`config.mk`:
```
export PLATFORM = ihp-sg13g2
export DESIGN_NAME = current_block_fetch_ctrl
export DESIGN_NICKNAME = d
export VERILOG_FILES = /design/src/rtl/me_pkg.sv /design/src/rtl/curr_addr_gen.sv /design/src/rtl/current_block_fetch_ctrl.sv
export SDC_FILE = /design/constraint.sdc
export NUM_CORES = 1
export LEC_CHECK = 0
export ABC_AREA = 1
export BUFFER_PORTS_ARGS = -buffer_cell sg13g2_buf_2
export CAP_MARGIN = 20
export CORE_UTILIZATION = 51
export CTS_CLUSTER_DIAMETER = 30
export DETAILED_ROUTE_END_ITERATION = 6
export GPL_TIMING_DRIVEN = 0
export PLACE_DENSITY_LB_ADDON = 0.05
export SLEW_MARGIN = 20
export SYNTH_ARGS = -nofsm -noshare
export SYNTH_HDL_FRONTEND = slang
export SYNTH_SLANG_ARGS = --single-unit
export TNS_END_PERCENT = 100
```
`constraint.sdc`:
```
create_clock -name clk -period 2.1 [get_ports clk]
set_clock_uncertainty 0.05 [all_clocks]
set_input_delay 0.105 -clock clk [delete_from_list [all_inputs] [get_ports clk]]
set_output_delay 0.105 -clock clk [all_outputs]
set_load 0.01 [all_outputs]
```
`src/rtl/me_pkg.sv`:
```
// Shared motion-estimation definitions: block geometry, default frame pitch and
// the state encoding of the current-block fetch sequencer.
package me_pkg;

  localparam int PIXEL            = 8;
  localparam int CURR_ROWS        = 32;
  localparam int CURR_WORDS_ROW   = 16;
  localparam int STRIDE_WORDS_DEF = 960;

  localparam logic [2:0] ST_IDLE_ENC      = 3'd0;
  localparam logic [2:0] ST_FETCH_ENC     = 3'd1;
  localparam logic [2:0] ST_WAIT_COMB_ENC = 3'd2;
  localparam logic [2:0] ST_PRESENT_ENC   = 3'd3;
  localparam logic [2:0] ST_DONE_ENC      = 3'd4;

  typedef enum logic [2:0] {
    ST_IDLE      = ST_IDLE_ENC,
    ST_FETCH     = ST_FETCH_ENC,
    ST_WAIT_COMB = ST_WAIT_COMB_ENC,
    ST_PRESENT   = ST_PRESENT_ENC,
    ST_DONE      = ST_DONE_ENC
  } fetch_state_e;

endpackage

```
`src/rtl/curr_addr_gen.sv`:
```
// Current-block SRAM address generator: latched base plus an accumulated row
// offset plus a word counter, all modulo 2^ADDR_W.
module curr_addr_gen import me_pkg::*; #(
  parameter int ADDR_W       = 16,
  parameter int STRIDE_WORDS = STRIDE_WORDS_DEF,
  parameter int WORDS_ROW    = CURR_WORDS_ROW
) (
  input  logic              clk,
  input  logic              rst_n,
  input  logic              load,
  input  logic              row_inc,
  input  logic              word_inc,
  input  logic [ADDR_W-1:0] base_in,
  output logic [ADDR_W-1:0] addr_next,
  output logic              last_word
);

  localparam int                WORD_W = $clog2(WORDS_ROW);
  localparam logic [ADDR_W-1:0] STRIDE = ADDR_W'(STRIDE_WORDS);
  localparam logic [WORD_W-1:0] LAST_W = WORD_W'(WORDS_ROW - 1);

  logic [ADDR_W-1:0] base_q, base_d;
  logic [ADDR_W-1:0] off_q, off_d;
  logic [WORD_W-1:0] word_q, word_d;

  always_comb begin
    base_d = base_q;
    off_d  = off_q;
    word_d = word_q;
    if (load) begin
      base_d = base_in;
      off_d  = '0;
      word_d = '0;
    end else if (row_inc) begin
      off_d  = off_q + STRIDE;
      word_d = '0;
    end else if (word_inc) begin
      word_d = word_q + 1'b1;
    end
  end

  // Address of the word that will be issued next cycle, so the top can register it.
  assign addr_next = base_d + off_d + {{(ADDR_W - WORD_W){1'b0}}, word_d};
  assign last_word = (word_q == LAST_W);

  always_ff @(posedge clk or negedge rst_n) begin
    if (!rst_n) begin
      base_q <= '0;
      off_q  <= '0;
      word_q <= '0;
    end else begin
      base_q <= base_d;
      off_q  <= off_d;
      word_q <= word_d;
    end
  end

endmodule

```
`src/rtl/current_block_fetch_ctrl.sv`:
```
// Sequences the load of one current block: 2-pixel SRAM word reads per row, then
// presents each combined 32-pixel row to the PE array over a valid/ready handshake.
module current_block_fetch_ctrl import me_pkg::*; #(
  parameter int ADDR_W       = 16,
  parameter int STRIDE_WORDS = STRIDE_WORDS_DEF,
  parameter int ROWS         = CURR_ROWS,
  parameter int WORDS_ROW    = CURR_WORDS_ROW
) (
  input  logic              clk,
  input  logic              rst_n,
  input  logic              start,
  input  logic              abort,
  input  logic [ADDR_W-1:0] blk_base_addr,
  output logic              mem_rd_en,
  output logic [ADDR_W-1:0] mem_addr,
  output logic              in_curr_enable,
  input  logic              curr_ready_32,
  output logic              row_valid,
  input  logic              row_ready,
  output logic [4:0]        row_idx,
  output logic              busy,
  output logic              done,
  output fetch_state_e      dbg_state
);

  // Handshake: a row transfers on a clock edge where row_valid & row_ready are both
  // high; row_valid and row_idx stay stable until then, and row_ready is ignored otherwise.

  localparam logic [4:0] ROW_LAST = 5'(ROWS - 1);

  fetch_state_e      state_q, state_d;
  logic [4:0]        row_q, row_d;
  logic              ag_load, ag_row_inc, ag_word_inc, ag_last_word;
  logic [ADDR_W-1:0] ag_addr_next;

  logic              mem_rd_en_q, mem_rd_en_d;
  logic [ADDR_W-1:0] mem_addr_q, mem_addr_d;
  logic              row_valid_q, row_valid_d;
  logic [4:0]        row_idx_q, row_idx_d;
  logic              busy_q, busy_d;
  logic              done_q, done_d;

  curr_addr_gen #(
    .ADDR_W       (ADDR_W),
    .STRIDE_WORDS (STRIDE_WORDS),
    .WORDS_ROW    (WORDS_ROW)
  ) u_addr_gen (
    .clk       (clk),
    .rst_n     (rst_n),
    .load      (ag_load),
    .row_inc   (ag_row_inc),
    .word_inc  (ag_word_inc),
    .base_in   (blk_base_addr),
    .addr_next (ag_addr_next),
    .last_word (ag_last_word)
  );

  always_comb begin
    state_d     = state_q;
    row_d       = row_q;
    ag_load     = 1'b0;
    ag_row_inc  = 1'b0;
    ag_word_inc = 1'b0;
    // abort outranks everything, including a start arriving in IDLE
    if (abort) begin
      state_d = ST_IDLE;
    end else begin
      case (state_q)
        ST_IDLE: begin
          if (start) begin
            state_d = ST_FETCH;
            row_d   = '0;
            ag_load = 1'b1;
          end
        end
        ST_FETCH: begin
          ag_word_inc = 1'b1;
          if (ag_last_word) state_d = ST_WAIT_COMB;
        end
        ST_WAIT_COMB: begin
          if (curr_ready_32) state_d = ST_PRESENT;
        end
        ST_PRESENT: begin
          if (row_ready) begin
            if (row_q == ROW_LAST) begin
              state_d = ST_DONE;
            end else begin
              state_d    = ST_FETCH;
              row_d      = row_q + 5'd1;
              ag_row_inc = 1'b1;
            end
          end
        end
        ST_DONE: state_d = ST_IDLE;
        default: state_d = ST_IDLE;
      endcase
    end

    // Outputs are registered from the next state so they line up with it.
    mem_rd_en_d = (state_d == ST_FETCH);
    mem_addr_d  = mem_rd_en_d ? ag_addr_next : '0;
    row_valid_d = (state_d == ST_PRESENT);
    row_idx_d   = row_valid_d ? row_d : 5'd0;
    busy_d      = (state_d != ST_IDLE);
    done_d      = (state_d == ST_DONE);
  end

  always_ff @(posedge clk or negedge rst_n) begin
    if (!rst_n) begin
      state_q     <= ST_IDLE;
      row_q       <= '0;
      mem_rd_en_q <= 1'b0;
      mem_addr_q  <= '0;
      row_valid_q <= 1'b0;
      row_idx_q   <= '0;
      busy_q      <= 1'b0;
      done_q      <= 1'b0;
    end else begin
      state_q     <= state_d;
      row_q       <= row_d;
      mem_rd_en_q <= mem_rd_en_d;
      mem_addr_q  <= mem_addr_d;
      row_valid_q <= row_valid_d;
      row_idx_q   <= row_idx_d;
      busy_q      <= busy_d;
      done_q      <= done_d;
    end
  end

  assign mem_rd_en      = mem_rd_en_q;
  assign in_curr_enable = mem_rd_en_q;
  assign mem_addr       = mem_addr_q;
  assign row_valid      = row_valid_q;
  assign row_idx        = row_idx_q;
  assign busy           = busy_q;
  assign done           = done_q;
  assign dbg_state      = state_q;

endmodule

```
# Yosys cells after proc, flatten, opt, wreduce, memory -nomap -nowiden
# Cells that the tools add are included.
[totals]
regBits = 69
input_bits = 22
output_inout_bits = 29
[classes]
n_addsub = 5
eq_ne = 8
n_mux = 29
reduce_logical = 2
[ops]
columns = ["op", "count"]
rows = [
  ["$mux W16", 4],
  ["$mux W5", 5],
  ["$mux W3", 6],
  ["$add A16 B10 Y16 const B", 1],
  ["$add A16 B16 Y16", 1],
  ["$add A16 B4 Y16", 1],
  ["$mux W4", 3],
  ["$pmux W3 S4", 1],
  ["$pmux W5 S2", 1],
  ["$eq A3 B2 Y1 const B", 3],
  ["$mux W1", 9],
  ["$eq A3 B1 Y1 const B", 2],
  ["$add A5 B1 Y5 const B", 1],
  ["$eq A5 B5 Y1 const B", 1],
  ["$add A4 B1 Y4 const B", 1],
  ["$eq A4 B4 Y1 const B", 1],
  ["$eq A3 B3 Y1 const B", 1],
  ["$logic_not A3 Y1", 1],
  ["$reduce_bool A3 Y1", 1],
]

# Logic depth before layout (Yosys ltp)
# Gate-level depths: netlist of the first run.
[depth]
word_depth = 10
mapped_depth = 32
depth_no_buf = 32

# Cells and area by module
# From an unflattened synthesis of the first run, not the netlist that was laid out.
[unflattened]
hier_cells = 462
hier_area_um2 = 6805.8
[by_module_without_submodules]
columns = ["module", "n_inst", "cells_each", "area_each_um2", "seq_area_each_um2"]
rows = [
  ["curr_addr_gen", 1, 331, 4341.9, 1763.6],
  ["current_block_fetch_ctrl", 1, 131, 2464.0, 1567.6],
]

# Worst setup path before layout of the first run
# OpenSTA, ideal clock, no wires.
[synth_timing]
path_type = "reg2reg"
startpoint = "reg, netlist name done"
endpoint = "reg mem_addr_q[13], in the netlist mem_addr[13]"
setup_time_ns = 0.119
t_arrival_ns = 2.180
required_ns = 1.931
setup_slack_ns = -0.248
stages_incl_launch_ff = 27
path_buffers = 1
cell_sequence = "dfrbpq_1 -> nor2_2 -> nand2_2 -> nor2_2 -> inv_4 -> buf_4 -> nand2b_1 -> o21ai_1 -> o21ai_1 -> nand3_1 -> o21ai_1 -> nand2_2 -> nand2_2 -> nand2_2 -> nand2_2 -> nand2_2 -> nand2_2 -> nand2_2 -> nand2_2 -> nand2_2 -> o21ai_1 -> nand2b_2 -> o21ai_1 -> nand3_1 -> nand2_1 -> nand2_1 -> nor2b_1"
[synth_lines]
columns = ["item", "line_no", "text"]
rows = [
  ["end signal, assigned", "current_block_fetch_ctrl.sv:122", "mem_addr_q <= mem_addr_d;"],
  ["end, declared", "current_block_fetch_ctrl.sv:37", "logic [ADDR_W-1:0] mem_addr_q, mem_addr_d;"],
]

# Final worst setup path of the first run
[layout_timing]
startpoint = "reg state_q[0], in the netlist dbg_state[0]"
endpoint = "reg mem_addr_q[15], in the netlist mem_addr[15]"
[layout_via]
elab_chain_cells = 8
word_cells_on_any_way = 26
cone_classes = "add/sub (2); eq/ne (4); mux (19); reduce/logical (1)"
[layout_lines]
columns = ["item", "line_no", "text"]
rows = [
  ["start, declared", "current_block_fetch_ctrl.sv:31", "fetch_state_e state_q, state_d;"],
  ["start signal, assigned", "current_block_fetch_ctrl.sv:119", "state_q <= state_d;"],
  ["$eq A3 B2 Y1 / $eq A3 B1 Y1 (equally long branches)", "current_block_fetch_ctrl.sv:68", "case (state_q)"],
  ["$mux W1", "current_block_fetch_ctrl.sv:68", ""],
  ["$mux W1", "current_block_fetch_ctrl.sv:65", "if (abort) begin"],
  ["$mux W16 / $mux W4 (equally long branches)", "curr_addr_gen.sv:34, curr_addr_gen.sv:37", ""],
  ["$mux W16 / $mux W4 (equally long branches)", "curr_addr_gen.sv:30, curr_addr_gen.sv:34", ""],
  ["$add A16 B16 Y16 / $mux W4 (equally long branches)", "curr_addr_gen.sv:43, curr_addr_gen.sv:30", ""],
  ["$add A16 B4 Y16", "curr_addr_gen.sv:43", "assign addr_next = base_d + off_d + {{(ADDR_W - WORD_W){1'b0}}, word_d};"],
  ["$mux W16 (*)", "current_block_fetch_ctrl.sv:101", "mem_addr_d = mem_rd_en_d ? ag_addr_next : '0;"],
  ["via mem_addr_d[15]", "current_block_fetch_ctrl.sv:37", ""],
]
# The timed path passes the listed nets; every way through them passes the cells marked *.

==> flow_summary_export.csv, run 1 <==
group,metric,value,unit
run_status,outcome,"finished with violations",
run_status,violations,"max-fanout violations, negative setup slack",
clock_tree,clock_sinks,68,
die,num_rows,29,
die,core-area,0.0123,mm²
min_path,worstHoldEndpoint,"u_addr_gen.base_q[9]",
die,die_h,148,µm
finish,fin_cells,680,
yosys,syn_area,0.00651,mm²
worst_setup_path,crit_top_cell,"nand2_2",
placed_design,place_inst,512,
yosys,synth_compound_area_frac,0.0819,
min_path,hold_path_depth,3,
die,die_w,148,µm
sta,setup_tns,-4980,ps
worst_setup_path,r2r_slack,-670,ps
finish,areaGrowthSynthToFinish,39.0,%
clock_tree,clk_path_buf_depth,2,
sta,hold_viol_final,0,
detailed_routing,vias_per_cell,5.36,
detailed_routing,metal4_wirelength,553,µm
worst_setup_path,startpoint_type,"register",
power_and_ir_drop,swShare,0.200,
worst_setup_path,path_buf_inv,5,
sta,drv_fanout,1,
worst_setup_path,crit_slowest_cell,"dfrbpq_2",
power_and_ir_drop,power.density,380,mW/mm²
sta,period_share,1.32,
finish,antenna_cells,0,
global_routing,grt_max_degree,17,
placed_design,gp_congestion,0.471,
power_and_ir_drop,static-leakage-power,269,nW
flow_run,cap_violations,0,
worst_setup_path,max_stage_delay,210,ps
worst_setup_path,rr_startpoint,"dbg_state[0]",
sta,tightest_slew,252,ps
global_routing,grt_pass1_wl,24000,µm
finish,mostFrequentLayoutCells,"130 x buf_1, 83 x inv_1, 64 x dfrbpq_1",
power_and_ir_drop,p_clk_frac,0.291,
power_and_ir_drop,p_int,2.75,mW
global_routing,antenna_found_initial,0,
yosys,yosys.area_share.simple,0.283,
worst_setup_path,rr_endpoint,"mem_addr[15]",
yosys,synth_warnings,1,
min_path,min_from,"blk_base_addr[9]",
sta,fmax,361,MHz
clock_tree,clk_latency,340,ps
yosys,netlist_instances,445,
worst_setup_path,worstPathArrival,2940,ps
die,die_area,0.0219,mm²
finish,layout-drive-gt1-share,0.201,
worst_setup_path,crit_family,"simple AND/OR/NAND/NOR gates",
detailed_routing,drt-initial-drc-count,197,
detailed_routing,wl_metal2,7750,µm
yosys,synth.avg_cell_area,14.6,µm²
detailed_routing,drtPass1Iterations,4,
worst_setup_path,required,2270,ps
die,initial_core_util,0.529,
yosys,ys_seq_elements,68,
die,io-pin-count,51,
detailed_routing,wl_per_cell,20.6,µm
die,tap-cell-count,0,
yosys,synthXorXnorAreaFrac,0.0491,
power_and_ir_drop,irDropWorstVdd,9.46,mV
worst_setup_path,path_class,"reg -> reg",
clock_tree,tritoncts,"done",
clock_tree,htreeDepth,4,
sta,rsz0062_at_grt,"true",
finish,final_util,0.735,
power_and_ir_drop,p_switching,0.686,mW
detailed_routing,drcViolationCount,0,
yosys,ys_seq_area_frac,0.512,
sta,setup_ws,-670,ps
detailed_routing,routed_wl,14000,µm
yosys,syn_nets,467,
global_routing,track_usage,0.0970,
power_and_ir_drop,combPwrFrac,0.157,
yosys,ys_types,29,
sta,post-route-min-period,2770,ps
sta,setup_violations,11,
worst_setup_path,path_depth,33,
global_routing,grt-ovfl-total,0,
detailed_routing,ant_nets,0,
placed_design,dp_hpwl,8500,µm
yosys,synth_comb_area_leader,"simple AND/OR/NAND/NOR gates",
sta,holdWs,9.29,ps
sta,slew_headroom,0.899,
placed_design,dpl_cell_area,0.00711,mm²
clock_tree,numCtsBuffers,17,
finish,fill_cells,581,
global_routing,grt_pass1_vias,3872,
detailed_routing,wl_metal3,5680,µm
detailed_routing,vias,3642,
clock_tree,clk_pin_slew_worst_paths,30,ps
yosys,synthMuxAreaShare,0.00279,
clock_tree,cts-root-buf,"buf_4",
sta,maxSlewViolCount,0,
finish,layout_commonest_cell,"buf_1",
worst_setup_path,end_kind,"register",
min_path,hold_class,"in -> reg",
finish,nets,689,
finish,final_cell_area,0.00905,mm²
worst_setup_path,crit_fanout,7,
placed_design,port_buffers,50,
worst_setup_path,reg2reg_depth,33,
power_and_ir_drop,power_frac_seq,0.552,
==> state kept, by name, indices dropped and copies added, names as in the netlist <==
register / count
row_q: 5
dbg_state: 2
row_idx: 5
u_addr_gen.word_q: 4
mem_addr: 16
u_addr_gen.base_q: 16
busy: 1
u_addr_gen.off_q: 16
row_valid: 1
in_curr_enable: 1
done: 1
==> per-layer routing <==
metal   vias up  share of wire  track usage
Metal4        0          0.040      0.00716
Metal1     1899              -            -
Metal3      103           0.41        0.138
Metal2     1640           0.55        0.259
Metal5        -              0            0
==> power by group through the flow <==
stage / clock network [mW] / registers [mW] / logic, mW
floorplan: 0 / 1.92 / 0.230
CTS: 1.01 / 1.90 / 0.534
finish: 0.999 / 1.90 / 0.538
global route: 1.07 / 1.90 / 0.603
global placement: 0 / 1.91 / 0.342
detailed placement: 0 / 1.91 / 0.358
==> worst min-delay path, stage by stage <==
cell	delay, ps
buf_2	50
o21ai_1	120
inv_1	50
==> worst max-delay path by stage <==
stage,startpoint,to,slack (ps)
final,dbg_state[0],mem_addr[15],-670
after global routing,done,mem_addr[15],-900
after CTS,done,mem_addr[3],-430
after detailed placement,done,mem_addr[13],-910
after global placement,done,mem_addr[13],-650
after floorplan,done,mem_addr[13],-240
==> stage by stage <==
step	power [mW]	setup slack, ps
floorplan	2.15	-244
global placement	2.25	-646
detailed placement	2.27	-911
CTS	3.44	-434
global route	3.58	-896
finish	3.43	-670
==> cells in the mapped netlist, drive strengths merged <==
library cell,n,share of area
dfrbpq,68,0.51
a22oi,2,0.0033
a21oi,19,0.026
nor2b,17,0.024
inv,74,0.063
mux2,1,0.0028
nor2,43,0.050
nand2,80,0.099
nand4,1,0.0017
xnor2,14,0.031
nand3b,2,0.0039
o21ai,36,0.050
buf,7,0.0092
and2,13,0.018
or2,1,0.0014
nand3,26,0.036
nor3,9,0.014
and3,3,0.0059
xor2,8,0.018
a21o,1,0.0020
nand2b,20,0.029
==> area by class of cell <==
class | instances | area (µm²) | area share
flip-flops and latches | 68 | 3340 | 0.369
inverters | 74 | 419 | 0.0463
multi-input cells | 296 | 2790 | 0.308
repair buffers | 203 | 1920 | 0.212
clock buffers | 20 | 414 | 0.0457
plain buffers | 7 | 105 | 0.0116
clock inverters | 12 | 65.3 | 0.00722
==> cell families after synthesis <==
family                 count (synthesis)
AO/OA/AOI/OAI                         58
flip-flops                            68
buffers and inverters                 81
AND/OR/NAND/NOR                      215
multiplexers                           1
XOR/XNOR                              22
==> timing repair <==
action,CTS,global route
endpoints found under the setup margin,12,27
pin swaps,25,25
resized for setup,32,23
endpoints found under the hold margin,14,0
setup buffers,177,33
hold buffers,14,0
Power figures use the tool's default switching activity.
==> run 2, diff against run 1 <==
--- a/config.mk
+++ b/config.mk
@@ -13,7 +13,7 @@
 export DETAILED_ROUTE_END_ITERATION = 6
 export GPL_TIMING_DRIVEN = 0
 export PLACE_DENSITY_LB_ADDON = 0.05
-export SLEW_MARGIN = 20
+export SLEW_MARGIN = 10
 export SYNTH_ARGS = -nofsm -noshare
 export SYNTH_HDL_FRONTEND = slang
 export SYNTH_SLANG_ARGS = --single-unit
==> constraint.sdc (replaced) <==
create_clock -name clk -period 2.3 [get_ports clk]
set_clock_uncertainty 0.05 [all_clocks]
set_input_delay 0.115 -clock clk [delete_from_list [all_inputs] [get_ports clk]]
set_output_delay 0.115 -clock clk [all_outputs]
set_load 0.01 [all_outputs]
==> flow_summary_export.csv, run 2 (synthesis results as in run 1) <==
group,metric,value,unit
placed_design,gp_congestion,0.470,
worst_setup_path,crit_family,"simple AND/OR/NAND/NOR gates",
worst_setup_path,worstPathArrival,2950,ps
run_status,violations,"max-fanout violations, negative setup slack",
sta,slew_headroom,0.896,
power_and_ir_drop,irDropWorstVdd,5.06,mV
sta,setup_tns,-4460,ps
die,num_rows,29,
power_and_ir_drop,finalPower,3.12,mW
clock_tree,clk_path_buf_depth,2,
detailed_routing,vias_per_cell,5.41,
worst_setup_path,reg2reg_depth,29,
detailed_routing,drcViolationCount,0,
clock_tree,clk_pin_slew_worst_paths,30,ps
finish,mostFrequentLayoutCells,"148 x buf_1, 82 x inv_1, 71 x buf_2",
finish,layout_commonest_cell,"buf_1",
min_path,min_from,"blk_base_addr[9]",
worst_setup_path,required,2460,ps
detailed_routing,vias,3839,
finish,nets,719,
sta,maxSlewViolCount,0,
clock_tree,htreeDepth,4,
clock_tree,clock_sinks,68,
finish,areaGrowthSynthToFinish,41.9,%
global_routing,grt_pass1_vias,4018,
worst_setup_path,max_stage_delay,200,ps
die,die_h,148,µm
clock_tree,numCtsBuffers,17,
worst_setup_path,startpoint_type,"register",
min_path,hold_path_depth,3,
clock_tree,cts-root-buf,"buf_4",
worst_setup_path,crit_slowest_cell,"dfrbpq_2",
global_routing,grt_max_degree,17,
sta,tightest_slew,261,ps
detailed_routing,routed_wl,15200,µm
worst_setup_path,r2r_slack,-490,ps
global_routing,antenna_found_initial,0,
placed_design,port_buffers,50,
worst_setup_path,crit_top_cell,"buf_2",
global_routing,grt_pass1_wl,25500,µm
worst_setup_path,rr_endpoint,"mem_addr[5]",
min_path,hold_class,"in -> reg",
die,io-pin-count,51,
clock_tree,clk_latency,340,ps
sta,fmax,358,MHz
finish,layout-drive-gt1-share,0.220,
power_and_ir_drop,static-leakage-power,263,nW
finish,fill_cells,541,
die,initial_core_util,0.529,
sta,setup_violations,17,
die,die_w,148,µm
die,tap-cell-count,0,
global_routing,grt-ovfl-total,0,
worst_setup_path,rr_startpoint,"dbg_state[0]",
worst_setup_path,path_class,"reg -> reg",
placed_design,dp_hpwl,8690,µm
clock_tree,tritoncts,"done",
detailed_routing,drtPass1Iterations,4,
power_and_ir_drop,power.density,338,mW/mm²
detailed_routing,wl_per_cell,21.4,µm
run_status,outcome,"finished with violations",
worst_setup_path,crit_fanout,4,
detailed_routing,ant_nets,0,
global_routing,track_usage,0.104,
sta,drv_fanout,1,
die,core-area,0.0123,mm²
sta,period_share,1.22,
min_path,worstHoldEndpoint,"u_addr_gen.base_q[9]",
sta,hold_viol_final,0,
detailed_routing,drt-initial-drc-count,243,
die,die_area,0.0219,mm²
worst_setup_path,end_kind,"register",
sta,post-route-min-period,2790,ps
sta,setup_ws,-495,ps
flow_run,cap_violations,0,
finish,antenna_cells,0,
worst_setup_path,path_buf_inv,14,
sta,rsz0062_at_grt,"true",
[run 2: routing by layer]
| metal | track usage | vias to the layer above | routed length, µm |
|---|---|---|---|
| Metal1 | - | 1963 | - |
| Metal2 | 0.277 | 1703 | 8140 |
| Metal3 | 0.141 | 173 | 5910 |
| Metal4 | 0.0183 | 0 | 1170 |
| Metal5 | 0 | - | 0 |
[run 2: final cells by class]
class,instances,area (µm²),share of cell area
Timing Repair Buffer,233,2090,0.226
Sequential cell,68,3340,0.361
Inverter,74,421,0.0456
Buffer,7,90.7,0.00982
Clock inverter,12,65.3,0.00707
Clock buffer,20,414,0.0448
Multi-Input combinational cell,296,2820,0.305
[run 2: how the worst max path moves through the flow]
stage | start | end | slack (ps) | depth (start not counted)
final | dbg_state[0] | mem_addr[5] | -490 | 29
after floorplan | done | mem_addr[13] | -40 | 26
after CTS | done | mem_addr[15] | -230 | 32
after global routing | dbg_state[0] | mem_addr[13] | -770 | 27
after global placement | done | mem_addr[13] | -420 | 26
after detailed placement | done | mem_addr[13] | -700 | 28
[run 2: where the power goes]
| part | switching, mW | total (mW) | internal [mW] |
|---|---|---|---|
| Combinational | 0.253 | 0.484 | 0.230 |
| Sequential | 0.0189 | 1.73 | 1.71 |
| Clock | 0.350 | 0.905 | 0.554 |
[run 2: stage by stage]
step | worst slack [ps] | hold WS (ps) | std cells | area (µm²) | utilization
floorplan | -44.2 | 129 | 445 | 6530 | -
global placement | -420 | 211 | 495 | 6980 | 0.567
detailed placement | -700 | 211 | 512 | 7110 | 0.577
CTS | -226 | 11.6 | 740 | 9340 | 0.759
global route | -768 | 44.2 | 710 | 9240 | 0.750
finish | -495 | 12.9 | 710 | 9240 | 0.750
[run 2: repair_timing]
| action | 4_1_cts | 5_1_grt |
|---|---|---|
| resized for setup | 37 | 34 |
| hold buffers | 15 | 0 |
| setup endpoints to repair | 10 | 26 |
| setup buffers | 194 | 42 |
| endpoints found under the hold margin | 15 | 0 |
| pin swaps | 31 | 29 |
[run 2: worst min-delay path, stage by stage]
cell and delay (ps):
buf_2 50, o21ai_1 110, inv_1 50
==> run 3, diff against run 2 <==
--- a/config.mk
+++ b/config.mk
@@ -8,7 +8,7 @@
 export ABC_AREA = 1
 export BUFFER_PORTS_ARGS = -buffer_cell sg13g2_buf_2
 export CAP_MARGIN = 20
-export CORE_UTILIZATION = 51
+export CORE_UTILIZATION = 50
 export CTS_CLUSTER_DIAMETER = 30
 export DETAILED_ROUTE_END_ITERATION = 6
 export GPL_TIMING_DRIVEN = 0
==> flow_summary_export.csv, run 3 (synthesis results as in run 1) <==
group,metric,value,unit
run_status,outcome,"finished with violations",
run_status,violations,"max-fanout violations, negative setup slack",
sta,hold_viol_final,0,
sta,period_share,1.30,
worst_setup_path,crit_slowest_cell,"dfrbpq_2",
worst_setup_path,path_class,"reg -> reg",
die,die_h,149,µm
global_routing,track_usage,0.109,
placed_design,port_buffers,50,
worst_setup_path,end_kind,"register",
min_path,hold_path_depth,4,
worst_setup_path,startpoint_type,"register",
sta,slew_headroom,0.891,
global_routing,grt-ovfl-total,0,
finish,antenna_cells,0,
clock_tree,clk_latency,330,ps
sta,tightest_slew,272,ps
finish,mostFrequentLayoutCells,"258 x buf_1, 80 x inv_1, 72 x buf_2",
finish,areaGrowthSynthToFinish,55.2,%
placed_design,dp_hpwl,8420,µm
detailed_routing,drtPass1Iterations,5,
clock_tree,htreeDepth,4,
finish,fill_cells,482,
sta,fmax,334,MHz
placed_design,gp_congestion,0.465,
sta,setup_tns,-7520,ps
clock_tree,cts-root-buf,"buf_4",
placed_design,pre_cts_ws,-784,ps
die,die_area,0.0222,mm²
clock_tree,numCtsBuffers,17,
die,tap-cell-count,0,
clock_tree,clk_pin_slew_worst_paths,30,ps
min_path,worstHoldEndpoint,"row_q[0]",
detailed_routing,drcViolationCount,0,
sta,rsz0062_at_grt,"true",
clock_tree,clock_sinks,68,
detailed_routing,wl_per_cell,23.0,µm
global_routing,antenna_found_initial,0,
clock_tree,tritoncts,"done",
sta,drv_fanout,1,
worst_setup_path,rr_endpoint,"mem_addr[2]",
power_and_ir_drop,power.density,333,mW/mm²
worst_setup_path,crit_family,"buffers and inverters",
worst_setup_path,r2r_slack,-700,ps
worst_setup_path,path_buf_inv,22,
global_routing,grt_pass1_vias,4220,
worst_setup_path,required,2460,ps
die,num_rows,29,
detailed_routing,vias_per_cell,5.57,
detailed_routing,vias,4581,
sta,post-route-min-period,3000,ps
worst_setup_path,crit_top_cell,"buf_1",
global_routing,grt_pass1_wl,27000,µm
global_routing,grt_max_degree,17,
finish,layout-drive-gt1-share,0.202,
worst_setup_path,max_stage_delay,210,ps
die,die_w,149,µm
sta,setup_violations,19,
power_and_ir_drop,static-leakage-power,234,nW
worst_setup_path,worstPathArrival,3160,ps
sta,maxSlewViolCount,0,
min_path,hold_class,"in -> reg",
sta,holdWs,51.3,ps
worst_setup_path,rr_startpoint,"done",
worst_setup_path,reg2reg_depth,31,
min_path,min_from,"abort",
sta,setup_ws,-697,ps
worst_setup_path,crit_fanout,5,
die,core-area,0.0125,mm²
power_and_ir_drop,irDropWorstVdd,5.84,mV
placed_design,dpl_cell_area,0.00711,mm²
flow_run,cap_violations,0,
detailed_routing,ant_nets,0,
die,initial_core_util,0.522,
clock_tree,clk_path_buf_depth,2,
die,io-pin-count,51,
detailed_routing,drt-initial-drc-count,350,
detailed_routing,routed_wl,18900,µm
worst_setup_path,startpoint,"done",
finish,layout_commonest_cell,"buf_1",
finish,nets,831,
finish,final_cell_area,0.0101,mm²
## run 3: cell count changes in the layout (fill, tap and decap cells not counted), moves of 2 or more
| cell | change |
|---|---|
| buf_1 | +110 |
| a21oi_1 | -2 |
| a21oi_2 | +2 |
| inv_1 | -2 |
| inv_2 | +2 |
| nand2_1 | -2 |
| nand2_2 | +2 |
| nor2b_1 | -2 |
| nor2b_2 | +2 |
## run 3: how the worst max path moves through the flow
| stage | slack, ps | depth (start not counted) | endpoint |
|---|---|---|---|
| final | -700 | 31 | mem_addr[2] |
| after global routing | -860 | 28 | mem_addr[13] |
| after CTS | -280 | 27 | mem_addr[3] |
| after detailed placement | -780 | 28 | mem_addr[13] |
| after global placement | -460 | 26 | mem_addr[13] |
| after floorplan | -40 | 26 | mem_addr[13] |
## run 3: area by class of cell
| cell class | instances | area [µm²] | area share |
|---|---|---|---|
| Timing Repair Buffer | 345 | 2920 | 0.289 |
| Clock buffer | 20 | 414 | 0.0409 |
| Buffer | 7 | 90.7 | 0.00898 |
| Clock inverter | 12 | 65.3 | 0.00647 |
| Inverter | 74 | 425 | 0.0420 |
| Sequential cell | 68 | 3340 | 0.330 |
| Multi-Input combinational cell | 296 | 2850 | 0.282 |
## run 3: stage by stage
stage,total power [mW],util,std cells
floorplan,1.96,-,445
global placement,2.06,0.560,495
global route,3.51,0.810,822
finish,3.37,0.810,822
CTS,3.19,0.766,775
detailed placement,2.07,0.570,512
## run 3: power by group
group          internal [mW]  switching, mW
combinational          0.353          0.357
clock                  0.554          0.372
sequential              1.71         0.0192
total                   2.62          0.748
## run 3: metal layers
layer   vias up  GRT usage  wire [µm]
Metal1     2185          -          -
Metal2     2067      0.294       9550
Metal3      327      0.146       6700
Metal4        2     0.0130       2630
Metal5        -          0         13
## run 3: worst register-to-register path: cells and delay by family (launching register included)
kind | cells | stage delay [ps]
buffers and inverters | 22 | 1650
AOI/OAI and AO/OA | 4 | 400
and+or+nand+nor | 5 | 570
DFF | 1 | 210
## run 3: what timing repair did
action | 4_1_cts | 5_1_grt
resized for setup | 25 | 57
pin swaps | 24 | 33
setup endpoints to repair | 10 | 22
gates cloned | 0 | 0
hold buffers | 16 | 0
setup buffers | 232 | 132
endpoints found under the hold margin | 16 | 0
